===== config.mk =====
export PLATFORM = ihp-sg13g2
export DESIGN_NAME = axi4_stream_wr_master
export DESIGN_NICKNAME = d
export VERILOG_FILES = /design/src/rtl/axi_wr_pkg.sv /design/src/rtl/stream_fifo.sv /design/src/rtl/axi4_stream_wr_master.sv
export SDC_FILE = /design/constraint.sdc
export NUM_CORES = 1
export LEC_CHECK = 0
export BUFFER_PORTS_ARGS = -buffer_cell sg13g2_buf_2
export CORE_ASPECT_RATIO = 0.7
export CORE_MARGIN = 17
export CORE_UTILIZATION = 45
export CTS_BUF_LIST = sg13g2_buf_8
export DETAILED_ROUTE_END_ITERATION = 10
export REMOVE_ABC_BUFFERS = 1
export SLEW_MARGIN = 20
export SYNTH_ARGS = -nofsm -noshare
export SYNTH_HDL_FRONTEND = slang
export SYNTH_SLANG_ARGS = --single-unit

===== constraint.sdc =====
create_clock -name clock -period 4.6 [get_ports clock]
set_clock_uncertainty 0.15 [all_clocks]
set_input_delay 0.46 -clock clock [delete_from_list [all_inputs] [get_ports clock]]
set_output_delay 0.46 -clock clock [all_outputs]
set_load 0.005 [all_outputs]

===== src/rtl/axi_wr_pkg.sv =====
// Shared types and constants for the AXI4 stream write master.
package axi_wr_pkg;

  typedef enum logic [2:0] {IDLE, CALC, AW, W, B, DONE} wr_state_t;

  localparam int BOUNDARY_4K = 4096;

  localparam logic [1:0] RESP_OKAY   = 2'b00;
  localparam logic [1:0] RESP_SLVERR = 2'b10;

endpackage


===== src/rtl/stream_fifo.sv =====
// Show-ahead synchronous FIFO with level output and a synchronous flush.
module stream_fifo #(
  parameter int DSIZE = 32,
  parameter int DEPTH = 32
) (
  input  logic                     clock,
  input  logic                     rst,
  input  logic                     push,
  input  logic                     pop,
  input  logic                     flush,
  input  logic [DSIZE-1:0]         din,
  output logic [DSIZE-1:0]         dout,
  output logic                     full,
  output logic                     empty,
  output logic [$clog2(DEPTH):0]   level
);

  localparam int AW = $clog2(DEPTH);
  localparam logic [AW:0] PTR_ONE = {{AW{1'b0}}, 1'b1};

  logic [DSIZE-1:0] mem_q [DEPTH];
  logic [AW:0]      wr_ptr_q, wr_ptr_d;
  logic [AW:0]      rd_ptr_q, rd_ptr_d;
  logic             do_push, do_pop;

  // Pointers carry one extra wrap bit so full and empty are distinguishable.
  assign level = wr_ptr_q - rd_ptr_q;
  assign full  = (level == (AW+1)'(DEPTH));
  assign empty = (wr_ptr_q == rd_ptr_q);
  assign dout  = mem_q[rd_ptr_q[AW-1:0]];

  always_comb begin
    do_push  = push && !full;
    do_pop   = pop && !empty;
    wr_ptr_d = wr_ptr_q;
    rd_ptr_d = rd_ptr_q;
    if (flush) begin
      wr_ptr_d = '0;
      rd_ptr_d = '0;
    end else begin
      if (do_push) wr_ptr_d = wr_ptr_q + PTR_ONE;
      if (do_pop)  rd_ptr_d = rd_ptr_q + PTR_ONE;
    end
  end

  always_ff @(posedge clock or posedge rst) begin
    if (rst) begin
      wr_ptr_q <= '0;
      rd_ptr_q <= '0;
    end else begin
      wr_ptr_q <= wr_ptr_d;
      rd_ptr_q <= rd_ptr_d;
    end
  end

  always_ff @(posedge clock) begin
    if (do_push && !flush) mem_q[wr_ptr_q[AW-1:0]] <= din;
  end

endmodule


===== src/rtl/axi4_stream_wr_master.sv =====
// Stream-to-AXI4 write DMA: buffers beats and issues one 4KB-safe INCR burst at a time.
// Optional B-response watchdog enabled by defining AXI4_WR_BTIMEOUT_EN.
module axi4_stream_wr_master
  import axi_wr_pkg::*;
#(
  parameter int ASIZE          = 32,
  parameter int LSIZE          = 8,
  parameter int DSIZE          = 32,
  parameter int MAX_BURST      = 16,
  parameter int FIFO_DEPTH     = 32,
  parameter int LEN_W          = 16,
  parameter int TIMEOUT_CYCLES = 1024
) (
  input  logic             clock,
  input  logic             rst,
  input  logic             start,
  input  logic [ASIZE-1:0] base_addr,
  input  logic [LEN_W-1:0] total_beats,
  input  logic             in_valid,
  input  logic [DSIZE-1:0] in_data,
  output logic             in_ready,
  output logic [ASIZE-1:0] axi_awaddr,
  output logic [LSIZE-1:0] axi_awlen,
  output logic             axi_awvalid,
  input  logic             axi_awready,
  output logic [DSIZE-1:0] axi_wdata,
  output logic             axi_wlast,
  output logic             axi_wvalid,
  input  logic             axi_wready,
  input  logic [1:0]       axi_bresp,
  input  logic             axi_bvalid,
  output logic             axi_bready,
  output logic             busy,
  output logic             done,
  output logic             err,
  output wr_state_t        dbg_state
);

  // Handshakes: a transfer occurs on a cycle where valid && ready are both high
  // at the rising clock edge; a raised valid and its payload hold until then.

  localparam int BPB       = DSIZE / 8;
  localparam int BPB_SHIFT = $clog2(BPB);
  localparam int BW        = $clog2(MAX_BURST) + 1;
  localparam int LW        = $clog2(FIFO_DEPTH) + 1;

  wr_state_t        state_q, state_d;
  logic [ASIZE-1:0] cur_addr_q, cur_addr_d;
  logic [LEN_W-1:0] remaining_q, remaining_d;
  logic [LEN_W-1:0] total_q, total_d;
  logic [LEN_W-1:0] accepted_q, accepted_d;
  logic [BW-1:0]    blen_q, blen_d;
  logic [BW-1:0]    beat_cnt_q, beat_cnt_d;
  logic             err_q, err_d;

`ifdef AXI4_WR_BTIMEOUT_EN
  localparam int TW = $clog2(TIMEOUT_CYCLES) + 1;
  logic [TW-1:0]    to_cnt_q, to_cnt_d;
`endif

  logic             fifo_push, fifo_pop, fifo_flush;
  logic             fifo_full, fifo_empty;
  logic [DSIZE-1:0] fifo_dout;
  logic [LW-1:0]    fifo_level;

  logic [12:0]      bytes_to_4k, beats_to_4k;
  logic [BW-1:0]    blen_calc;

  stream_fifo #(
    .DSIZE (DSIZE),
    .DEPTH (FIFO_DEPTH)
  ) u_fifo (
    .clock (clock),
    .rst   (rst),
    .push  (fifo_push),
    .pop   (fifo_pop),
    .flush (fifo_flush),
    .din   (in_data),
    .dout  (fifo_dout),
    .full  (fifo_full),
    .empty (fifo_empty),
    .level (fifo_level)
  );

  // Burst length is the tightest of: beats left, burst cap, beats to the 4KB page end.
  always_comb begin
    bytes_to_4k = 13'(BOUNDARY_4K) - {1'b0, cur_addr_q[11:0]};
    beats_to_4k = bytes_to_4k >> BPB_SHIFT;
    blen_calc   = BW'(MAX_BURST);
    if (remaining_q < LEN_W'(MAX_BURST)) blen_calc = remaining_q[BW-1:0];
    if (beats_to_4k < 13'(blen_calc))    blen_calc = beats_to_4k[BW-1:0];
  end

  always_comb begin
    state_d     = state_q;
    cur_addr_d  = cur_addr_q;
    remaining_d = remaining_q;
    total_d     = total_q;
    blen_d      = blen_q;
    beat_cnt_d  = beat_cnt_q;
    err_d       = err_q;
`ifdef AXI4_WR_BTIMEOUT_EN
    to_cnt_d    = '0;
`endif
    axi_awaddr  = '0;
    axi_awlen   = '0;
    axi_awvalid = 1'b0;
    axi_wdata   = '0;
    axi_wlast   = 1'b0;
    axi_wvalid  = 1'b0;
    axi_bready  = 1'b0;
    done        = 1'b0;
    fifo_pop    = 1'b0;
    fifo_flush  = 1'b0;

    busy       = (state_q != IDLE);
    in_ready   = busy && !fifo_full && (accepted_q < total_q);
    fifo_push  = in_valid && in_ready;
    accepted_d = accepted_q + LEN_W'(fifo_push);

    case (state_q)
      IDLE: begin
        if (start) begin
          cur_addr_d  = base_addr & ~ASIZE'(BPB - 1);
          remaining_d = total_beats;
          total_d     = total_beats;
          accepted_d  = '0;
          err_d       = 1'b0;
          state_d     = (total_beats == '0) ? DONE : CALC;
        end
      end
      CALC: begin
        blen_d = blen_calc;
        // Waiting for the whole burst keeps W from stalling while the interconnect is locked.
        if (int'(fifo_level) >= int'(blen_calc)) state_d = AW;
      end
      AW: begin
        axi_awvalid = 1'b1;
        axi_awaddr  = cur_addr_q;
        axi_awlen   = LSIZE'(blen_q - BW'(1));
        if (axi_awready) begin
          beat_cnt_d = '0;
          state_d    = W;
        end
      end
      W: begin
        axi_wvalid = !fifo_empty;
        axi_wdata  = fifo_empty ? '0 : fifo_dout;
        axi_wlast  = axi_wvalid && (beat_cnt_q == blen_q - BW'(1));
        if (axi_wvalid && axi_wready) begin
          fifo_pop   = 1'b1;
          beat_cnt_d = beat_cnt_q + BW'(1);
          if (axi_wlast) begin
            beat_cnt_d = '0;
            state_d    = B;
          end
        end
      end
      B: begin
        axi_bready = 1'b1;
        if (axi_bvalid) begin
          err_d       = err_q | (axi_bresp != RESP_OKAY);
          cur_addr_d  = cur_addr_q + (ASIZE'(blen_q) << BPB_SHIFT);
          remaining_d = remaining_q - LEN_W'(blen_q);
          state_d     = (remaining_d == '0) ? DONE : CALC;
        end
`ifdef AXI4_WR_BTIMEOUT_EN
        else if (to_cnt_q == TW'(TIMEOUT_CYCLES - 1)) begin
          err_d   = 1'b1;
          state_d = DONE;
        end else begin
          to_cnt_d = to_cnt_q + TW'(1);
        end
`endif
      end
      DONE: begin
        done       = 1'b1;
        fifo_flush = 1'b1;
        state_d    = IDLE;
      end
      default: state_d = IDLE;
    endcase
  end

  always_ff @(posedge clock or posedge rst) begin
    if (rst) begin
      state_q     <= IDLE;
      cur_addr_q  <= '0;
      remaining_q <= '0;
      total_q     <= '0;
      accepted_q  <= '0;
      blen_q      <= '0;
      beat_cnt_q  <= '0;
      err_q       <= 1'b0;
`ifdef AXI4_WR_BTIMEOUT_EN
      to_cnt_q    <= '0;
`endif
    end else begin
      state_q     <= state_d;
      cur_addr_q  <= cur_addr_d;
      remaining_q <= remaining_d;
      total_q     <= total_d;
      accepted_q  <= accepted_d;
      blen_q      <= blen_d;
      beat_cnt_q  <= beat_cnt_d;
      err_q       <= err_d;
`ifdef AXI4_WR_BTIMEOUT_EN
      to_cnt_q    <= to_cnt_d;
`endif
    end
  end

  assign err       = err_q;
  assign dbg_state = state_q;

endmodule


==> qor_table.md, run 1 <==
| Result | Value |
| --- | --- |
| Outcome | finished with violations |
| Violated checks | fanout limit |
| TritonCTS clock tree | built |
| Count of endpoints failing setup in the final report | 0 |
| # diodes | 0 |
| Worst r2r src | u_fifo.wr_ptr_q[1] |
| Core Box Area | 0.222 mm² |
| Clock root buffer master | sg13g2_buf_8 |
| Clock tree sinks | 1,128 |
| Area of the mapped netlist | 0.101 mm² |
| Wire length on Metal2 | 101 mm |
| Logic depth of the worst path, buffers included | 13 |
| Clock transition at the registers of the reported paths | 0.04 ns |
| Number of tap instances | 0 |
| Top cell by count, worst path | sg13g2_buf_1 |
| Maximum resistive drop on vdd | 0.00450 V |
| Tmin final | 4.10 ns |
| Synth top area cells | sg13g2_dfrbpq_1 55%, sg13g2_mux2_1 21%, sg13g2_mux4_1 7.2% |
| Final #Nets | 5,729 |
| Part of the Yosys area used for sequential elements | 0.547 |
| Initial cell density of the core | 0.454 |
| Library cells used by synthesis | 41 |
| Global-route congestion overflow total | 0 |
| Number of remaining DRC errors | 0 |
| Dominant synthesized flop cell | sg13g2_dfrbpq_1 |
| Routed via count divided by cell count | 6.21 |
| Cell type with the highest aggregate area in the netlist | sg13g2_dfrbpq_1 |
| Startpoint Class | flop |
| Aggregate global-route resource usage | 0.101 |
| End point of the critical path | axi_wdata[18] |
| Signal arrival time at the worst endpoint | 3.49 ns |
| Worst setup startpoint | u_fifo.rd_ptr_q[2] |
| Number of instances in the synthesized netlist | 4,178 |
| Setup Crit Path Kind | flop to output pin |
| Mean instance size in the synthesized netlist | 24.2 µm² |
| PostCTS Resize Cnt | 0 |
| Register-to-register path setup slack | 0.92 ns |
| Post-CTS setup buffer count | 0 |
| Chip Height | 430 µm |
| Metal4 usage | 0.000353 |
| Average wire length per cell after detail routing | 36.6 µm |
| CTS H-tree depth | 5 |
| Required time of the critical path | 3.99 ns |
| First-pass GRT wire length | 301 mm |
| RSZ-0062 raised after global routing | false |
| Max Cap Viol | 0 |
| Pins over their fanout limit | 1 |
| Layer carrying the most global-route usage | Metal2 |
| Number of buffers created by CTS | 191 |
| Final Wtd Congestion | 0.452 |
| Series of cell instances along the critical path | buf_1 > buf_1 > buf_1 > buf_1 > buf_1 > buf_1 > mux2_1 > a221oi_1 > o21ai_1 > and4_1 > a21oi_1 > nor2_1 > buf_2 |
| Number of top-level pins | 172 |
| Synth-to-layout area growth | 12.9% |
| Violation count after the first detailed-route iteration | 1,448 |
| Peak per-stage delay on the critical path | 0.40 ns |
| Family with the most delay on the worst path | buffers and inverters |
| Metal3 track demand over resource | 0.184 |
| Maximum number of pins on one net before global-route repair | 17 |
| Min-delay worst type | input port to flop |
| Buffers added on ports | 167 |
| Number of synthesized register bits | 1,128 |
| Metal4 WL post-DR | 2.62 mm |
| Crit path max-delay cell type | sg13g2_buf_1 |
| Buffer depth of the longest clock path | 4 |
| Headroom to the max-slew limit | 0.545 |
| Global routing usage on Metal2 | 0.222 |
| Fin Hold WS | 0.0742 ns |
| Num rows | 104 |
| WP buf/inv | 7 |
| Floorplan die width | 600 µm |
| Number of antenna violations at the first check in global routing | 0 |
| Sort of element at the end of the critical path | output pin |
| Layout cell share with drive strength beyond 1 | 0.0792 |
| Total length of routed Metal3 wires | 103 mm |
| HPWL reported at the end of detailed placement | 152 mm |
| Final hold vios | 0 |
| Yosys warning total | 1 |
| 1st-pass router iterations | 4 |
| Count of antenna-violating nets left after detailed routing | 0 |
| Wire length after detailed routing | 207 mm |
| Area enclosed by the die boundary | 0.258 mm² |
| Portion of synthesized cell area occupied by the leading cell type | 0.547 |
| Worst skew pair latency | 0.48 ns |
| Crit Path Max Fanout | 8 |
| Post-route cell area | 0.114 mm² |
| Final cycle utilization of the critical path | 0.892 |
| Number of cells on the worst reg-to-reg path | 13 |
| Count of vias placed by the detailed router | 35,144 |
| Pleak | 7470 nW |
| Slew Viols, Final | 0 |
| Maximum clock frequency | 244 MHz |
| Cell area after placement | 0.108 mm² |
| Via count of the first global-routing pass | 37,867 |
| Transition time of the tightest slew-check pin | 1.14 ns |
| R2r endpoint | u_fifo.mem_q[23][29] |
| Pwr dens | 314 mW/mm² |
## logic make-up (layout without fill, tap and decap cells)
kind of cell	count (synthesis)	after routing	synth area share
other	2	1026	0.000144
and+or+nand+nor	582	582	0.0517
xor gates and xnor gates	55	55	0.00791
muxes	1382	1382	0.286
buffers and inverters	592	1045	0.0612
DFF	1128	1128	0.547
AOI/OAI and AO/OA	437	437	0.0459
## sequential cells by signal, indices dropped and copies added (netlist names)
name             cells
u_fifo.rd_ptr_q      6
accepted_q          16
u_fifo.wr_ptr_q      6
cur_addr_q          30
err                  1
remaining_q         16
dbg_state            3
total_q             16
beat_cnt_q           5
blen_q               5
u_fifo.mem_q      1024
## layout make-up
cell class	instances	area [µm²]
clock buffer	205	4840
clock inverter	3	25.4
fill	11715	108000
inverter	80	435
multi-input combinational	2456	39500
sequential	1128	55300
tie	1026	7450
timing repair buffer	757	6470
## stage by stage
step	utilization	TNS, ns	setup WS (ns)	total power (W)	instances
2_1_floorplan	-	-6645.12	-6.62	0.0292	4690
3_3_place_gp	0.487	0	0.993	0.0297	5390
3_5_place_dp	0.487	0	0.952	0.0299	5390
4_1_cts	0.512	0	0.402	0.0358	5647
5_1_grt	0.513	0	0.146	0.0372	5655
6_report	0.513	0	0.497	0.0358	5655
## layout by cell type (no fill, tap or decap), drive strengths merged, types with 83 or more instances in the layout
| cell type | synthesis | routed |
|---|---|---|
| a21oi | 96 | 96 |
| buf | 512 | 905 |
| nor2 | 132 | 132 |
| tiehi | 1 | 1024 |
| a221oi | 97 | 97 |
| nand2b | 118 | 118 |
| o21ai | 184 | 184 |
| mux2 | 1192 | 1192 |
| mux4 | 190 | 190 |
| dfrbpq | 1128 | 1128 |
| nand2 | 99 | 99 |
| inv | 80 | 83 |
## cell usage after synthesis, types with 8 or more instances
| cell | n |
|---|---|
| sg13g2_buf_16 | 9 |
| sg13g2_nand4_1 | 46 |
| sg13g2_buf_4 | 26 |
| sg13g2_nor4_1 | 16 |
| sg13g2_and4_1 | 9 |
| sg13g2_xnor2_1 | 33 |
| sg13g2_and3_1 | 8 |
| sg13g2_xor2_1 | 22 |
| sg13g2_a21oi_1 | 96 |
| sg13g2_o21ai_1 | 184 |
| sg13g2_nand2_1 | 98 |
| sg13g2_nor3_1 | 31 |
| sg13g2_buf_2 | 60 |
| sg13g2_or2_1 | 9 |
| sg13g2_nand3_1 | 39 |
| sg13g2_dfrbpq_1 | 1128 |
| sg13g2_nor2_2 | 12 |
| sg13g2_mux2_1 | 1192 |
| sg13g2_buf_8 | 85 |
| sg13g2_buf_1 | 332 |
| sg13g2_nor2_1 | 120 |
| sg13g2_and2_1 | 32 |
| sg13g2_a22oi_1 | 42 |
| sg13g2_nor2b_1 | 22 |
| sg13g2_a21o_1 | 17 |
| sg13g2_nand2b_1 | 117 |
| sg13g2_inv_1 | 80 |
| sg13g2_mux4_1 | 190 |
| sg13g2_a221oi_1 | 97 |
## layer usage
metal / up-vias / part of all wire
Metal5: - / 0.0015
Metal1: 18026 / -
Metal4: 12 / 0.013
Metal2: 16628 / 0.49
Metal3: 478 / 0.50
## worst min path at each step
stage | start | to | slack (ns) | cells past startpoint
floorplan | cur_addr_q[16] | cur_addr_q[16] | 0.12 | 2
global placement | err | err | 0.13 | 2
detailed placement | err | err | 0.14 | 2
CTS | base_addr[27] | cur_addr_q[27] | 0.0005 | 5
global route | in_data[30] | u_fifo.mem_q[30][30] | 0.000009 | 2
finish | in_data[30] | u_fifo.mem_q[30][30] | 0.07 | 2
## repair_timing
item	in CTS	in global routing
setup endpoints to repair	0	0
endpoints found under the hold margin	110	16
hold buffers	49	8
## where the power goes
part           switching [W]  internal [W]
Sequential           0.00137        0.0185
Combinational        0.00441       0.00559
Clock                0.00262       0.00329
Total                0.00840        0.0274
(Power assumes the default switching activity.)
==> run 2: changes to the inputs <==
BUFFER_PORTS_ARGS = default   (was -buffer_cell sg13g2_buf_2)
DONT_BUFFER_PORTS = 1   (was default)
PLACE_DENSITY = 0.71   (was default)
==> run 2 against run 1 <==
  * The run still ends with fanout limit unresolved
  * Setup slack gained 0.13 ns
  * Power shrank 0.56%
  * First-iteration DRC count grew 12%
  * Critical path depth shrank 3
  * Flip-flop and latch count is the same
  * Non-clock buffer count shrank 109
  * Register-to-register slack lost 0.09 ns
  * Clock power shrank 1%
  * Critical path type unchanged
==> qor_table.md, run 2 (synthesized netlist as in run 1, its figures left out) <==
| Result | Value | Delta |
| --- | --- | --- |
| Outcome | finished with violations |  |
| Violated checks | fanout limit |  |
| Min-delay worst type | input port to flop |  |
| Routed via count divided by cell count | 6.35 | +2.1% |
| Required time of the critical path | 3.99 ns | about the same |
| Number of buffers created by CTS | 190 | -0.52% |
| Pins over their fanout limit | 1 | unchanged |
| PostCTS Resize Cnt | 0 | unchanged |
| Fin Hold WS | 0.107 ns | +0.0326 ns |
| Number of remaining DRC errors | 0 | unchanged |
| Slew Viols, Final | 0 | unchanged |
| Beginning of the worst hold path | total_beats[2] |  |
| Most frequent cells in the layout | 1,192 x sg13g2_mux2_1, 1,128 x sg13g2_dfrbpq_1, 1,024 x sg13g2_tiehi, 503 x sg13g2_buf_1, 203 x sg13g2_buf_8 |  |
| Floorplan die width | 600 µm | unchanged |
| Family with the most delay on the worst path | buffers and inverters |  |
| # fillers | 11,654 | -0.52% |
| Aggregate global-route resource usage | 0.0965 | -0.00444 |
| Core Box Area | 0.222 mm² | unchanged |
| TritonCTS clock tree | built |  |
| Clock transition at the registers of the reported paths | 0.04 ns | about the same |
| Max Cap Viol | 0 | unchanged |
| 1st-pass router iterations | 5 | +1 |
| Area used by sequential logic in the layout | 0.0553 mm² | unchanged |
| Flip-flop count of the largest register after layout | 1,024 | unchanged |
| Post-layout total power | 0.0356 W | -0.56% |
| Count of vias placed by the detailed router | 35,172 | +0.080% |
| Signal arrival time at the worst endpoint | 3.37 ns | -0.12 ns |
| Clock root buffer master | sg13g2_buf_8 |  |
| Worst setup startpoint | u_fifo.rd_ptr_q[2] |  |
| Headroom to the max-slew limit | 0.521 | -0.0239 |
| Number of antenna violations at the first check in global routing | 1 | +1 |
| Worst setup margin | 0.623 ns | +0.126 ns |
| Sort of element at the end of the critical path | output pin |  |
| Series of cell instances along the critical path | buf_1 > buf_1 > buf_2 > buf_1 > buf_1 > buf_1 > mux4_1 > mux4_1 > nand2_1 > a21oi_1 |  |
| Transition time of the tightest slew-check pin | 1.20 ns | +0.0599 ns |
| Crit Path Max Fanout | 8 | unchanged |
| Global-route congestion overflow total | 0 | unchanged |
| RSZ-0062 raised after global routing | false |  |
| Setup Crit Path Kind | flop to output pin |  |
| WP buf/inv | 6 | -1 |
| Final Wtd Congestion | 0.449 | -0.60% |
| Final cycle utilization of the critical path | 0.865 | -0.0275 |
| CTS H-tree depth | 5 | unchanged |
| Startpoint Class | flop |  |
| Area used by multi-input combinational logic | 0.0395 mm² | unchanged |
| Maximum clock frequency | 251 MHz | +3.2% |
| Worst r2r src | u_fifo.rd_ptr_q[2] |  |
| Via count of the first global-routing pass | 36,897 | -2.6% |
| Count of antenna-violating nets left after detailed routing | 0 | unchanged |
| Final hold vios | 0 | unchanged |
| Leading cell type in the layout, fill and taps excluded | sg13g2_mux2_1 |  |
| Initial cell density of the core | 0.454 | unchanged |
| # diodes | 0 | unchanged |
| Number of tap instances | 0 | unchanged |
| Top cell by count, worst path | sg13g2_buf_1 |  |
| Worst skew pair latency | 0.48 ns | about the same |
| Layout cell share with drive strength beyond 1 | 0.0504 | -0.0289 |
| Area enclosed by the die boundary | 0.258 mm² | unchanged |
| Synth-to-layout area growth | 12.0% |  |
| Average wire length per cell after detail routing | 36.9 µm | +0.88% |
| Clock tree sinks | 1,128 | unchanged |
| HPWL reported at the end of detailed placement | 143 mm | -6.0% |
| Placement Setup Slack | 0.841 ns | -0.110 ns |
| Tmin final | 3.98 ns | -0.126 ns |
| First-pass GRT wire length | 291 mm | -3.4% |
| Post-CTS setup buffer count | 0 | unchanged |
| Pleak | 7530 nW | +0.88% |
| Maximum resistive drop on vdd | 0.00490 V | +9.0% |
| Buffers added on ports | 0 | -100% |
| Chip Height | 430 µm | unchanged |
| Final #Nets | 5,619 | -1.9% |
| Count of endpoints failing setup in the final report | 0 | unchanged |
| Number of top-level pins | 172 | unchanged |
| Crit path max-delay cell type | sg13g2_buf_1 |  |
| Maximum number of pins on one net before global-route repair | 33 | +16 |
| Count of hold buffers inserted by post-cts repair | 91 | +86% |
| Peak per-stage delay on the critical path | 0.34 ns | -0.06 ns |
| Pwr dens | 314 mW/mm² | +0.21% |
| Buffer depth of the longest clock path | 4 | unchanged |
| Wire length after detailed routing | 205 mm | -1.2% |
| Violation count after the first detailed-route iteration | 1,619 | +12% |
| Num rows | 104 | unchanged |
[run 2: changes by cell type in the layout (fill, tap and decap cells not counted)]
cell                  change
sg13g2_buf_1             +20
sg13g2_buf_2            -157
sg13g2_buf_4              -7
sg13g2_buf_8              -2
sg13g2_dlygate4sd3_1     +35
sg13g2_inv_2              -2
sg13g2_inv_4              -1
[run 2: report_power, final]
group	total [W]	switching [W]	internal [W]
sequential	0.0199	0.00142	0.0185
combinational	0.00982	0.00437	0.00545
clock	0.00585	0.00259	0.00325
[run 2: layer usage]
metal   track usage  wire, µm
Metal4      0.00181      4090
Metal3        0.172     99700
Metal2        0.216    101000
Metal5     0.000194       195
[run 2: layout make-up]
cell class | count | share of cell area
timing repair buffer | 648 | 0.0500
clock buffer | 203 | 0.0423
inverter | 80 | 0.00385
sequential | 1128 | 0.489
multi-input combinational | 2456 | 0.349
tie | 1026 | 0.0658
[run 2: metrics by stage]
stage	setup TNS (ns)	instances	area [µm²]	util
6_report	0	5541	113000	0.509
5_1_grt	0	5541	113000	0.509
4_1_cts	0	5378	112000	0.503
3_5_place_dp	0	5084	106000	0.475
3_3_place_gp	0	5084	106000	0.475
2_1_floorplan	-6645.12	4690	103000	-
[run 2: final timing paths]
kind / to / slack (ns) / cells after the start
worst max-delay path: axi_wdata[23] / 0.62 / 10
worst min-delay path: dbg_state[2] / 0.11 / 5
worst max register to register: u_fifo.mem_q[5][27] / 0.83 / 14
worst min register to register: cur_addr_q[29] / 0.15 / 2
max in group asynchronous: cur_addr_q[31] / 2.74 / 6
min in group asynchronous: total_q[9] / 0.48 / 2
[run 2: tightest hold or removal path: cells and delay by family]
kind            cells  cell delay (ns)
simple gates        2             0.07
compound gates      3             0.17
==> run 3: changes to the inputs <==
RECOVER_POWER = 25   (was default)
SKIP_LAST_GASP = 1   (was default)
==> run 3 against run 2 <==
  * The flow still finishes with violations (fanout limit)
  * Sequential power barely moved
  * Cell count is the same
  * Setup slack worse by 0.022 ns
  * Hold slack improved by 0.0039 ns
  * Non-clock buffer count unchanged
  * Wire length hardly changed
  * Global-route usage stayed put
==> qor_table.md, run 3 (synthesized netlist as in run 1, its figures left out) <==
| Result | Value | Delta |
| --- | --- | --- |
| Count of antenna-violating nets left after detailed routing | 0 | unchanged |
| Clock root buffer master | sg13g2_buf_8 |  |
| Required time of the critical path | 3.99 ns | about the same |
| Transition time of the tightest slew-check pin | 1.21 ns | +0.0103 ns |
| Final Wtd Congestion | 0.449 | unchanged |
| Max Cap Viol | 0 | unchanged |
| Via count of the first global-routing pass | 36,897 | unchanged |
| Maximum clock frequency | 250 MHz | -0.54% |
| Count of vias placed by the detailed router | 35,176 | +0.011% |
| Number of remaining DRC errors | 0 | unchanged |
| Most frequent cells in the layout | 1,192 x sg13g2_mux2_1, 1,128 x sg13g2_dfrbpq_1, 1,024 x sg13g2_tiehi, 507 x sg13g2_buf_1, 203 x sg13g2_buf_8 |  |
| Routed via count divided by cell count | 6.35 | about the same |
| Wire length after detailed routing | 205 mm | about the same |
| Leading cell type in the layout, fill and taps excluded | sg13g2_mux2_1 |  |
| Maximum resistive drop on vdd | 0.00490 V | about the same |
| Headroom to the max-slew limit | 0.517 | -0.00412 |
| Pwr dens | 315 mW/mm² | about the same |
| Chip Height | 430 µm | unchanged |
| Register-to-register path setup slack | 0.62 ns | -0.21 ns |
| Final hold vios | 0 | unchanged |
| CTS H-tree depth | 5 | unchanged |
| Aggregate global-route resource usage | 0.0965 | unchanged |
| Core Box Area | 0.222 mm² | unchanged |
| Sort of element at the end of the critical path | output pin |  |
| First-pass GRT wire length | 291 mm | unchanged |
| Clock transition at the registers of the reported paths | 0.04 ns | about the same |
| Clock power frac | 0.165 | about the same |
| Pleak | 7530 nW | about the same |
| Min-delay worst type | input port to flop |  |
| Violation count after the first detailed-route iteration | 1,675 | +3.5% |
| Final cycle utilization of the critical path | 0.869 | +0.00468 |
| Worst setup margin | 0.601 ns | -0.0215 ns |
| Slew Viols, Final | 0 | unchanged |
| Fraction of power consumed by combinational cells | 0.276 | about the same |
| 1st-pass router iterations | 5 | unchanged |
| Final #Nets | 5,619 | unchanged |
| Metal4 usage | 0.00181 | unchanged |
| Number of top-level pins | 172 | unchanged |
| Net Sw Frac | 0.236 | about the same |
| Post-layout total power | 0.0356 W | about the same |
| Pins over their fanout limit | 1 | unchanged |
| Num rows | 104 | unchanged |
| Startpoint Class | flop |  |
| Flip-flop count of the largest register after layout | 1,024 | unchanged |
| Violated checks | fanout limit |  |
| Sequential fraction of design power | 0.560 | about the same |
| Number of buffers created by CTS | 190 | unchanged |
| Count of endpoints failing setup in the final report | 0 | unchanged |
| RSZ-0062 raised after global routing | false |  |
| Maximum number of pins on one net before global-route repair | 33 | unchanged |
| Placement Setup Slack | 0.841 ns | unchanged |
| Initial cell density of the core | 0.454 | unchanged |
| Number of antenna violations at the first check in global routing | 1 | unchanged |
| Power dissipated by switching net loads | 0.00838 W | about the same |
| Average wire length per cell after detail routing | 36.9 µm | about the same |
| Metal3 track demand over resource | 0.172 | unchanged |
| Tmin final | 4.00 ns | +0.0215 ns |
| Floorplan die width | 600 µm | unchanged |
| Layout cell share with drive strength beyond 1 | 0.0475 | -0.00289 |
| Layer carrying the most global-route usage | Metal2 |  |
| Buffer depth of the longest clock path | 4 | unchanged |
| TritonCTS clock tree | built |  |
| HPWL reported at the end of detailed placement | 143 mm | unchanged |
| Global routing usage on Metal2 | 0.216 | unchanged |
| Signal arrival time at the worst endpoint | 3.39 ns | +0.02 ns |
| Clock tree sinks | 1,128 | unchanged |
| Global-route congestion overflow total | 0 | unchanged |
| Number of tap instances | 0 | unchanged |
| Crit Path Max Fanout | 8 | unchanged |
| Internal power consumption | 0.0272 W | about the same |
| Buffers added on ports | 0 | unchanged |
| # diodes | 0 | unchanged |
| Setup Crit Path Kind | flop to output pin |  |
| Fin Hold WS | 0.111 ns | +0.00391 ns |
| Area enclosed by the die boundary | 0.258 mm² | unchanged |
| PostCTS Resize Cnt | 0 | unchanged |
| Worst skew pair latency | 0.48 ns | about the same |
| Outcome | finished with violations |  |
| Synth-to-layout area growth | 12.0% | about the same |
[run 3: cell count changes in the layout (fill, tap and decap cells not counted), moves of 2 or more]
cell,delta
sg13g2_buf_1,+4
sg13g2_nor4_1,+2
sg13g2_nor4_2,-2
sg13g2_nor2_2,-7
sg13g2_buf_2,-4
sg13g2_nor2_1,+7
[run 3: power groups by stage]
stage / clock network [W] / registers (W) / logic (W)
2_1_floorplan: 0 / 0.0199 / 0.00935
3_3_place_gp: 0 / 0.0199 / 0.00937
3_5_place_dp: 0 / 0.0200 / 0.00952
4_1_cts: 0.00586 / 0.0199 / 0.00973
5_1_grt: 0.00623 / 0.0202 / 0.0105
6_report: 0.00585 / 0.0199 / 0.00981
[run 3: final timing paths]
path                       cells past startpoint                   to          startpoint
setup / recovery                              10        axi_wdata[23]  u_fifo.rd_ptr_q[2]
hold / removal                                 5         dbg_state[2]      total_beats[2]
setup reg to reg                              14  u_fifo.mem_q[5][27]  u_fifo.rd_ptr_q[2]
hold reg to reg                                2       cur_addr_q[29]      cur_addr_q[29]
max in group asynchronous                      6       cur_addr_q[30]                 rst
min in group asynchronous                      2           total_q[8]                 rst
[run 3: area by class of cell]
cell class	count	area [µm²]
tie cells	1026	7450
fillers	11667	109000
clock buffers	203	4790
flip-flops and latches	1128	55300
repair buffers	648	5650
multi-input cells	2456	39500
inverters	80	435
[run 3: through the flow]
| stage | util | instance area, µm² | std cells | TNS [ns] |
|---|---|---|---|---|
| after CTS | 0.503 | 112000 | 5378 | 0 |
| after floorplan | - | 103000 | 4690 | -6645.12 |
| final | 0.509 | 113000 | 5541 | 0 |
| after global placement | 0.475 | 106000 | 5084 | 0 |
| after global routing | 0.509 | 113000 | 5541 | 0 |
| after detailed placement | 0.475 | 106000 | 5084 | 0 |
[run 3: per-layer routing]
layer / up-vias / routed length, µm
Metal4: 14 / 4310
Metal3: 671 / 99700
Metal5: - / 209
Metal1: 17802 / -
Metal2: 16689 / 100000
[run 3: repair_timing]
action / in CTS / in global routing
setup buffers: 0 / 0
hold buffers: 91 / 1
endpoints found under the hold margin: 1057 / 1
[run 3: critical path: stages, from the launching register on]
cell,delay (ns)
sg13g2_dfrbpq_1,0.34
sg13g2_buf_1,0.27
sg13g2_buf_1,0.29
sg13g2_buf_2,0.26
sg13g2_buf_1,0.33
sg13g2_buf_1,0.28
sg13g2_buf_1,0.34
sg13g2_mux4_1,0.34
sg13g2_mux4_1,0.22
sg13g2_nand2_1,0.05
sg13g2_a21oi_1,0.17
